The PDK used here is ASAP7 with modified .lib files: the timing, capacitance and power values were changed, while the .lef, .gds and wire RC files are unchanged. All results below are for the modified .lib, and differ from what the original PDK gives.

--- src/rtl/day1.sv ---
// 2:1 operand mux with a combinational result and a
// registered copy of the result and select.
module day1 #(
  parameter int unsigned WIDTH = 8
) (
  input  logic             clk_i,
  input  logic             rst_ni,
  input  logic [WIDTH-1:0] a_i,
  input  logic [WIDTH-1:0] b_i,
  input  logic             sel_i,
  output logic [WIDTH-1:0] y_o,
  output logic [WIDTH-1:0] y_q_o,
  output logic             sel_q_o
);

  // select a when sel is high, else b; follows inputs even in reset
  always_comb begin
    y_o = b_i;
    unique case (1'b1)
      sel_i:   y_o = a_i;
      default: y_o = b_i;
    endcase
  end

  // capture result and select every edge; reset clears both at once
  always_ff @(posedge clk_i or negedge rst_ni) begin
    if (!rst_ni) begin
      y_q_o   <= '0;
      sel_q_o <= 1'b0;
    end else begin
      y_q_o   <= y_o;
      sel_q_o <= sel_i;
    end
  end

  // an unknown select makes the result meaningless outside reset
  sel_known_a: assert property (
    @(posedge clk_i) disable iff (!rst_ni)
    !$isunknown(sel_i)
  ) else $error("sel_i is X/Z out of reset");

endmodule

--- config.mk ---
export PLATFORM = asap7
export DESIGN_NAME = day1
export DESIGN_NICKNAME = d
export VERILOG_FILES = /design/src/rtl/day1.sv
export SDC_FILE = /design/constraint.sdc
export NUM_CORES = 1
export LEC_CHECK = 0
export ABC_AREA = 1
export ABC_CLOCK_PERIOD_IN_PS = 117
export BC_NLDM_LIB_FILES = /design/modified/asap7sc7p5t_AO_RVT_FF_nldm_211120.lib /design/modified/asap7sc7p5t_INVBUF_RVT_FF_nldm_220122.lib /design/modified/asap7sc7p5t_OA_RVT_FF_nldm_211120.lib /design/modified/asap7sc7p5t_SIMPLE_RVT_FF_nldm_211120.lib /design/modified/asap7sc7p5t_SEQ_RVT_FF_nldm_220123.lib
export BUFFER_PORTS_ARGS = -buffer_cell BUFx2_ASAP7_75t_R
export CAP_MARGIN = 25
export CORE_MARGIN = 1
export CORE_UTILIZATION = 36
export CORNER = BC
export CTS_CLUSTER_DIAMETER = 40
export DETAILED_ROUTE_END_ITERATION = 6
export PLACE_DENSITY = 0.74
export SYNTH_ARGS = -nofsm -noshare
export SYNTH_HDL_FRONTEND = slang
export SYNTH_SLANG_ARGS = --single-unit
--- constraint.sdc ---
# times in ps, capacitances in fF
create_clock -name clk_i -period 117 [get_ports clk_i]
set_input_delay 29.25 -clock clk_i [delete_from_list [all_inputs] [get_ports clk_i]]
set_output_delay 29.25 -clock clk_i [all_outputs]
set_load 5 [all_outputs]
--- asap7_excerpts/config.mk ---
# Some lines of asap7/config.mk
# A value set with ?= is a default, which the design's own settings replace.
export DONT_USE_CELLS          = *x1p*_ASAP7* *xp*_ASAP7*
export DONT_USE_CELLS          += SDF* ICG*
export IO_PLACER_H             ?= M4
export IO_PLACER_V             ?= M5
export PLACE_DENSITY ?= 0.60
export MIN_ROUTING_LAYER       ?= M2
export MIN_CLK_ROUTING_LAYER   ?= M4
export MAX_ROUTING_LAYER       ?= M7
--- asap7_excerpts/tech.lef ---
# Some lines of asap7/lef/asap7_tech_1x_201209.lef
LAYER M1
  TYPE ROUTING ;
  DIRECTION VERTICAL ;
  PITCH 0.036 ;
  WIDTH 0.018 ;
END M1
LAYER M2
  TYPE ROUTING ;
  DIRECTION HORIZONTAL ;
  WIDTH 0.018 ;
  PITCH 0.045 0.036 ;
END M2
LAYER M3
  TYPE ROUTING ;
  DIRECTION VERTICAL ;
  PITCH 0.036 ;
  WIDTH 0.018 ;
END M3
LAYER M4
  TYPE ROUTING ;
  DIRECTION HORIZONTAL ;
  PITCH 0.048 ;
  WIDTH 0.024 ;
END M4
LAYER M5
  TYPE ROUTING ;
  DIRECTION VERTICAL ;
  PITCH 0.048 ;
  WIDTH 0.024 ;
END M5
LAYER M6
  TYPE ROUTING ;
  DIRECTION HORIZONTAL ;
  PITCH 0.064 ;
  WIDTH 0.032 ;
END M6
LAYER M7
  TYPE ROUTING ;
  DIRECTION VERTICAL ;
  PITCH 0.064 ;
  WIDTH 0.032 ;
  TYPE ROUTING ;
  DIRECTION VERTICAL ;
END M7
# Some lines of asap7/lef/asap7sc7p5t_28_R_1x_220121a.lef
SITE asap7sc7p5t
  CLASS CORE ;
  SIZE 0.054 BY 0.270 ;
END asap7sc7p5t
--- asap7_excerpts/setRC.tcl ---
# Some lines of asap7/setRC.tcl
# kohm/um and fF/um, for estimates until the routed wires are extracted.
set_layer_rc -layer M2 -resistance 4.62311E-02 -capacitance 1.84542E-01
set_layer_rc -layer M3 -resistance 3.63251E-02 -capacitance 1.53955E-01
set_layer_rc -layer M4 -resistance 2.03083E-02 -capacitance 1.89434E-01
set_layer_rc -layer M5 -resistance 1.93005E-02 -capacitance 1.71593E-01
set_layer_rc -layer M6 -resistance 1.18619E-02 -capacitance 1.76146E-01
set_layer_rc -layer M7 -resistance 1.25311E-02 -capacitance 1.47030E-01
set_wire_rc -signal -resistance 3.23151E-02 -capacitance 1.73323E-01
set_wire_rc -clock -resistance 5.13971E-02 -capacitance 1.44549E-01
--- asap7_excerpts/modified/cells.lib ---
/* Modified .lib (not the original ASAP7 values) */
/* Excerpt of the modified library that the flow read. Cells: for some kinds of gate, the type with
   the most total area after synthesis. It also covers part of the worst setup path after synthesis.
   Some of that path's arcs have their delay table, with only the index points near the path's slews
   and loads. Of an arc's conditions, only those that set its delay on the path are kept. The other
   tables are samples, cut to their first index points. Units and nominal conditions, the same in
   each file, are given once. Other cells, attributes and tables are omitted. */
/* /design/modified/asap7sc7p5t_INVBUF_RVT_FF_nldm_220122.lib (modified) */
library (asap7sc7p5t_INVBUF_RVT_FF_nldm_211120) {
  delay_model : table_lookup;
  capacitive_load_unit (1,ff);
  leakage_power_unit : "1pW";
  time_unit : "1ps";
  voltage_unit : "1V";
  nom_voltage : 0.77;
  lu_table_template (delay_template_7x7_x1) {
    variable_1 : input_net_transition;
    variable_2 : total_output_net_capacitance;
  }
  power_lut_template (power_template_7x7_x1) {
    variable_1 : input_transition_time;
    variable_2 : total_output_net_capacitance;
  }
  cell (BUFx12f_ASAP7_75t_R) {
    area : 0.26244;
    leakage_power () {
      value : 276.586;
    }
    pin (Y) {
      direction : output;
      function : "A";
      timing () {
        related_pin : "A";
        timing_sense : positive_unate;
        timing_type : combinational;
        cell_fall (delay_template_7x7_x1) {
          index_1 ("5, 10, 20, 40");
          index_2 ("11.52, 23.04");
          values ( \
            "18.1986, 21.9875", \
            "20.2839, 24.1016", \
            "24.2143, 28.0547", \
            "29.9992, 33.9667" \
          );
        }
      }
    }
    pin (A) {
      direction : input;
      capacitance : 2.39361;
      rise_capacitance : 2.39361;
      fall_capacitance : 2.38916;
    }
  }
  cell (BUFx6f_ASAP7_75t_R) {
    area : 0.1458;
    pin (Y) {
      direction : output;
      function : "A";
      timing () {
        related_pin : "A";
        timing_sense : positive_unate;
        timing_type : combinational;
        cell_fall (delay_template_7x7_x1) {
          index_1 ("5, 10");
          index_2 ("5.76, 11.52, 23.04");
          values ( \
            "17.2809, 20.8438, 27.1643", \
            "19.4793, 23.0685, 29.3762" \
          );
        }
      }
    }
    pin (A) {
      direction : input;
      capacitance : 1.22651;
      rise_capacitance : 1.22651;
      fall_capacitance : 1.22325;
    }
  }
  cell (INVx1_ASAP7_75t_R) {
    area : 0.04374;
    leakage_power () {
      value : 24.7883;
    }
    pin (Y) {
      direction : output;
      function : "!A";
      timing () {
        related_pin : "A";
        timing_sense : negative_unate;
        timing_type : combinational;
        cell_rise (delay_template_7x7_x1) {
          index_1 ("5, 10");
          index_2 ("0.72, 1.44, 2.88");
          values ( \
            "6.69248, 9.2372, 14.2202", \
            "8.59699, 11.4041, 16.3647" \
          );
        }
      }
      internal_power () {
        related_pin : "A";
        rise_power (power_template_7x7_x1) {
          index_1 ("5, 10");
          index_2 ("0.72, 1.44, 2.88");
          values ( \
            "0.124891, 0.128626, 0.131691", \
            "0.120249, 0.122497, 0.124772" \
          );
        }
      }
    }
    pin (A) {
      direction : input;
      capacitance : 0.64953;
      rise_capacitance : 0.649494;
      fall_capacitance : 0.64953;
    }
  }
}
/* /design/modified/asap7sc7p5t_OA_RVT_FF_nldm_211120.lib (modified) */
library (asap7sc7p5t_OA_RVT_FF_nldm_211120) {
  lu_table_template (delay_template_7x7_x1) {
    variable_1 : input_net_transition;
    variable_2 : total_output_net_capacitance;
  }
  power_lut_template (power_template_7x7_x1) {
    variable_1 : input_transition_time;
    variable_2 : total_output_net_capacitance;
  }
  cell (OAI21x1_ASAP7_75t_R) {
    area : 0.11664;
    leakage_power () {
      value : 74.1754;
    }
    pin (Y) {
      direction : output;
      function : "(!A1 * !A2) + (!B)";
      timing () {
        related_pin : "B";
        timing_sense : negative_unate;
        timing_type : combinational;
        when : "(!A1 * A2)";
        cell_fall (delay_template_7x7_x1) {
          index_1 ("10, 20");
          index_2 ("2.88, 5.76");
          values ( \
            "10.945, 16.1659", \
            "13.5577, 18.8566" \
          );
        }
      }
      internal_power () {
        related_pin : "B";
        when : "(!A1 * A2)";
        rise_power (power_template_7x7_x1) {
          index_1 ("5, 10, 20");
          index_2 ("0.72, 1.44, 2.88");
          values ( \
            "0.376598, 0.38388, 0.394008", \
            "0.367874, 0.372268, 0.381552", \
            "0.367978, 0.371313, 0.374787" \
          );
        }
      }
    }
    pin (A1) {
      direction : input;
      capacitance : 1.2516;
      rise_capacitance : 1.2516;
      fall_capacitance : 1.23717;
    }
    pin (A2) {
      direction : input;
      capacitance : 1.08971;
      rise_capacitance : 1.08839;
      fall_capacitance : 1.08971;
    }
    pin (B) {
      direction : input;
      capacitance : 1.39268;
      rise_capacitance : 1.39205;
      fall_capacitance : 1.39268;
    }
  }
}
/* /design/modified/asap7sc7p5t_SIMPLE_RVT_FF_nldm_211120.lib (modified) */
library (asap7sc7p5t_SIMPLE_RVT_FF_nldm_250407) {
  lu_table_template (delay_template_7x7) {
    variable_1 : input_net_transition;
    variable_2 : total_output_net_capacitance;
  }
  cell (NAND2x1_ASAP7_75t_R) {
    area : 0.08748;
    cell_leakage_power : 34.3207;
    leakage_power () {
      value : 34.3207;
    }
    pin (Y) {
      direction : output;
      function : "(!A) + (!B)";
    }
    pin (A) {
      direction : input;
      capacitance : 1.18688;
      rise_capacitance : 1.18688;
      fall_capacitance : 1.14984;
    }
    pin (B) {
      direction : input;
      capacitance : 1.1886;
      rise_capacitance : 1.18683;
      fall_capacitance : 1.1886;
    }
  }
  cell (NAND2x2_ASAP7_75t_R) {
    area : 0.1458;
    pin (Y) {
      direction : output;
      function : "(!A) + (!B)";
      timing () {
        related_pin : "A";
        timing_sense : negative_unate;
        timing_type : combinational;
        cell_rise (delay_template_7x7) {
          index_1 ("5, 10, 20, 40");
          index_2 ("1.44, 2.88");
          values ( \
            "8.78054, 11.0807", \
            "10.6574, 12.9715", \
            "13.9367, 16.7066", \
            "18.6702, 22.2325" \
          );
        }
      }
    }
    pin (A) {
      direction : input;
      capacitance : 2.309;
      rise_capacitance : 2.309;
      fall_capacitance : 2.23981;
    }
    pin (B) {
      direction : input;
      capacitance : 2.44394;
      rise_capacitance : 2.43975;
      fall_capacitance : 2.44394;
    }
  }
  cell (TIEHIx1_ASAP7_75t_R) {
    area : 0.04374;
    cell_leakage_power : 0.570798;
    leakage_power () {
      value : 0.570798;
    }
    pin (H) {
      direction : output;
      function : "1";
    }
  }
}
/* /design/modified/asap7sc7p5t_SEQ_RVT_FF_nldm_220123.lib (modified) */
library (asap7sc7p5t_SEQ_RVT_FF_nldm_220123) {
  lu_table_template (delay_template_7x7) {
    variable_1 : input_net_transition;
    variable_2 : total_output_net_capacitance;
  }
  power_lut_template (passive_power_template_7x1) {
    variable_1 : input_transition_time;
  }
  cell (DFFASRHQNx1_ASAP7_75t_R) {
    area : 0.37908;
    leakage_power () {
      value : 85.802;
    }
    pin (QN) {
      direction : output;
      function : "IQN";
      timing () {
        related_pin : "CLK";
        timing_sense : non_unate;
        timing_type : rising_edge;
        cell_rise (delay_template_7x7) {
          index_1 ("5, 10, 20");
          index_2 ("0.72, 1.44, 2.88");
          values ( \
            "34.7273, 38.0473, 43.5271", \
            "36.1515, 39.4809, 44.9634", \
            "38.6968, 42.0266, 47.5086" \
          );
        }
      }
    }
    pin (CLK) {
      direction : input;
      capacitance : 0.598751;
      rise_capacitance : 0.598751;
      fall_capacitance : 0.59852;
      internal_power () {
        when : "(!D * !RESETN * !SETN * !QN)";
        rise_power (passive_power_template_7x1) {
          index_1 ("5, 10");
          values ( \
            "0.297705, 0.293397" \
          );
        }
      }
    }
    pin (D) {
      direction : input;
      capacitance : 0.741881;
      rise_capacitance : 0.741881;
      fall_capacitance : 0.738408;
    }
    pin (RESETN) {
      direction : input;
      capacitance : 0.955462;
      rise_capacitance : 0.955462;
      fall_capacitance : 0.952361;
    }
    pin (SETN) {
      direction : input;
      capacitance : 1.38571;
      rise_capacitance : 1.38291;
      fall_capacitance : 1.38571;
    }
    ff (IQN,IQNN) {
      clear : "!SETN";
      clocked_on : "CLK";
      next_state : "!D";
      preset : "!RESETN";
    }
  }
}
Results with the modified .lib:
# Word-level counts from Yosys, hierarchy flattened

Cells that the tools add are included.

Div/mod/pow operators: 0
Multipliers: 0
Shifts and indexed selects: 0
Reductions and logical operators: 0
Add/subtract/negate cells: 0
Equality and inequality tests: 0
Magnitude comparators: 0
Multiplexer cells: 1
Bitwise logic cells: 0

Operators by type and width:

| kind    | number |
|---|---|
| $mux W8 | 1 |

Bits in latches: 0
Register bits: 9
Word-level logic and storage cells: 3
Input bits: 19
Bits in writable memories: 0
Output and inout port bits: 17
Memories: 0
Bits in read-only memories: 0

# Logic depth before layout (Yosys ltp)

Depth in word-level cells: 1
Mapped depth: 4
Depth with buffers taken out: 2

# Worst setup path after synthesis

No wires, ideal clock.

Kind: in2out
From: input port sel_i
To: output port y_o[3]
Path slack: -10.6 ps
Cell stages on the path: 4
Required time: 87.8 ps
Path buffers: 2
Arrival time: 98.4 ps
Cells stage by stage: BUFx6f -> BUFx12f -> NAND2x2 -> OAI21x1

Word-level cells in the longest chain between the ends: 1

Ends and longest elaborated chain:

| element     | line | RTL |
|---|---|---|
| from (decl) | 10   | `input logic sel_i,` |
| $mux W8     | 19   | `unique case (1'b1)` |
| to (decl)   | 11   | `output logic [WIDTH-1:0] y_o,` |

Every way passes these cells.

# Worst setup path in the final report

From: register y_q_o[5]
To: output port y_q_o[5]

RTL lines:

| element                | line | RTL |
|---|---|---|
| from (decl)            | 12   | `output logic [WIDTH-1:0] y_q_o,` |
| from (signal assigned) | 31   | `y_q_o <= y_o;` |

No word-level cell between the ends.

# Cells and area after synthesis, for the excerpt's cell types

Instances and area:

| library cell | number | total area (µm²) |
|---|---|---|
| DFFASRHQNx1  | 9      | 3.412 |
| OAI21x1      | 8      | 0.933 |
| INVx1        | 17     | 0.744 |
| NAND2x1      | 6      | 0.525 |
| NAND2x2      | 2      | 0.292 |
| BUFx12f      | 1      | 0.262 |
| BUFx6f       | 1      | 0.146 |
| TIEHIx1      | 1      | 0.044 |
| all cells    | 45     | 6.357 |

# Cell delays on the worst setup path before layout

No wires, ideal clock.

Kind: in2out
Arrival at the input port: 29.2 ps

Arc by arc:

| library cell | pins   | edge in and out | input transition (ps) | fanout | load capacitance (fF) | arc delay (ps) |
|---|---|---|---|---|---|---|
| BUFx6f       | A -> Y | fall -> fall    | 0.0                   | 7      | 9.29                  | 17.2 |
| BUFx12f      | A -> Y | fall -> fall    | 14.6                  | 10     | 14.43                 | 23.1 |
| NAND2x2      | A -> Y | fall -> rise    | 14.2                  | 1      | 1.39                  | 12.0 |
| OAI21x1      | B -> Y | rise -> fall    | 12.7                  | 2      | 5.74                  | 16.9 |

Arrival time: 98.4 ps
Required time: 87.7 ps
Path slack: -10.6 ps

Results with the modified .lib:
==> results.py <==
metrics = {
    "synth": {
        "ys_seq_area_share_pct": 53.7,
        "synth_cell_type_count": 8,
        "netlist_instances": 45,
        "syn_area_per_cell_um2": 0.141,
        "mappedNetlistArea_um2": 6.36,
        "yosysWarnings": 1,
        "synth_seq_cells": 9,
    },
    "clocking": {
        "cts_buffer_depth": 2,
        "cts_tree": "built",
        "numCtsBuffers": 3,
        "cts_root_buf": "BUFx2",
        "path_clk_slew_ps": 18,
        "cts_sinks": 9,
        "htree_num_levels": 1,
    },
    "global_route": {
        "grt_use_total_pct": 5.04,
        "grt_pass1_wl_um": 228,
        "grt_pass1_vias": 631,
        "overflow": 0,
        "grt_max_degree": 10,
    },
    "run_status": {
        "violations": "negative setup slack",
        "run_status": "finished with violations",
    },
    "detailed_routing": {
        "avgRoutedWirePerCell_um": 1.07,
        "drt_wl_total_um": 146,
        "m4_length_um": 14,
        "drtIter0Drc": 5,
        "drc": 0,
        "wl_m2_um": 32,
        "vias": 570,
        "ant_nets": 0,
        "vias_per_cell": 4.16,
        "route.m3.wl_um": 79,
        "dr.pass1.iters": 2,
    },
    "sta": {
        "fmax_mhz": 7280,
        "hold_ws_ps": 12.1,
        "rsz0062_at_grt": "yes",
        "setup_slack_ps": -20.4,
        "finalCritPeriodShare_pct": 117,
        "setup_viol": 16,
        "finalHoldViolCount": 0,
        "slew_viol_final": 0,
        "max_slew.worst_pin.slew_ps": 42.0,
        "finalCriticalPeriod_ps": 137,
        "slew_headroom_pct": 86.9,
    },
    "layout": {
        "final_layout_size_suffix_gt1_share_pct": 58.9,
        "areaGrowthSynthToFinish_pct": 104,
        "fin_nets": 127,
        "diodes": 0,
        "nFillCells": 89,
    },
    "placed_design": {
        "dp_hpwl_um": 115,
        "place.gp.congestion": 0.458,
        "post-place-ws_ps": -59.2,
        "io_buffers": 35,
    },
    "pwr": {
        "vdd_drop_max_mv": 8.75,
        "power.density_mw_per_mm2": 27400,
        "power.leakage_nw": 3.69,
    },
    "job": {
        "cap_viol_max_count": 0,
    },
    "floorplan": {
        "rows": 15,
        "die_w_um": 6.20,
        "core_um2": 16.8,
        "die_h_um": 6.20,
        "io_pins": 36,
        "initial_utilization_pct": 37.7,
        "dieArea_um2": 38.5,
    },
    "setup_path": {
        "worst-path-buf-inv": 2,
        "crit_required_ps": 88,
        "slowest_delay_ps": 38,
        "crit_chain": "INVx1 -> BUFx3",
        "crit_fanout": 1,
        "arrival_ps": 108,
        "crit_type": "reg -> out",
        "crit_slowest_cell": "DFFASRHQNx1",
        "start_kind": "flip-flop",
        "critical_path.endpoint_type": "output pin",
        "crit_family": "flip-flops",
    },
    "hold_path": {
        "hp-class": "in -> reg",
    },
}
[metrics by stage]
step	util [%]	instances	setup TNS, ps	power, mW	area [µm²]
after floorplan	-	53	-9.28	0.156	6.82
after CTS	76.5	136	-223	0.354	12.9
after detailed placement	63.5	127	-667	0.211	10.7
after global placement	63.5	127	-661	0.210	10.7
final	77.1	137	-227	0.355	13.0
after global routing	77.1	137	-285	0.365	13.0
[metal layers]
metal	vias to the layer above	part of all wire [%]	GRT usage [%]
M7	-	0	0
M6	0	0	0
M5	0	13	4.68
M4	29	9.6	1.87
M3	40	54	11.5
M2	264	22	6.65
M1	237	-	-
[worst paths after layout]
path | slack (ps) | depth (start not counted) | endpoint | startpoint
max in group asynchronous | 95 | 2 | y_q_o[7]$_DFF_PN0_ | rst_ni
min | 12 | 2 | sel_q_o$_DFF_PN0_ | sel_i
max | -20 | 2 | y_q_o[5] | y_q_o[5]$_DFF_PN0_
min in group asynchronous | 12 | 2 | y_q_o[4]$_DFF_PN0_ | rst_ni
[cells by family after synthesis]
family	after synthesis	synth area share (%)
and+or+nand+nor	8	12.8
other	1	0.688
AOI/OAI and AO/OA	8	14.7
DFF	9	53.7
buffers and inverters	19	18.1
[placed cells by master, fill, tap and decap left out, drive strengths merged]
| cell | synthesis | final |
|---|---|---|
| BUF | 2 | 56 |
| TIEHI | 1 | 9 |
| DFFASRHQN | 9 | 9 |
| NAND2 | 8 | 8 |
| OAI21 | 8 | 8 |
| INV | 17 | 17 |
[power by group]
| group | total [mW] | switching (mW) | internal, mW | leakage [nW] |
|---|---|---|---|---|
| combinational | 0.158 | 0.0715 | 0.0868 | 3.11 |
| clock | 0.105 | 0.0424 | 0.0626 | 0.104 |
| sequential | 0.0916 | 0.00234 | 0.0892 | 0.475 |
| total | 0.355 | 0.116 | 0.239 | 3.69 |
[cells in the mapped netlist]
cell type,n,area (µm²)
BUFx6f,1,0.146
INVx1,17,0.744
OAI21x1,8,0.933
NAND2x2,2,0.292
NAND2x1,6,0.525
DFFASRHQNx1,9,3.41
TIEHIx1,1,0.0437
BUFx12f,1,0.262
[area by class of cell]
| class | instances | area [µm²] | share of cell area [%] |
|---|---|---|---|
| Clock buffer | 4 | 0.306 | 2.36 |
| Inverter | 17 | 0.744 | 5.73 |
| Multi-Input combinational cell | 16 | 2.04 | 15.7 |
| Sequential cell | 9 | 3.41 | 26.3 |
| Tap cell | 30 | 0.875 | 6.74 |
| Tie cell | 9 | 0.394 | 3.03 |
| Timing Repair Buffer | 52 | 5.21 | 40.1 |
[sequential cells by signal, summed over array words and instances (netlist names)]
signal / count
sel_q_o: 1
y_q_o: 8
[repair_timing]
| item | CTS | global route |
|---|---|---|
| setup buffers | 3 | 1 |
| hold endpoints to repair | 9 | 0 |
| hold buffers | 1 | 0 |
| gates resized for setup | 45 | 0 |
| gates cloned | 1 | 0 |
| setup endpoints to repair | 17 | 17 |
| pin swaps | 9 | 3 |
Note: power is estimated with default switching activity, not from simulation.
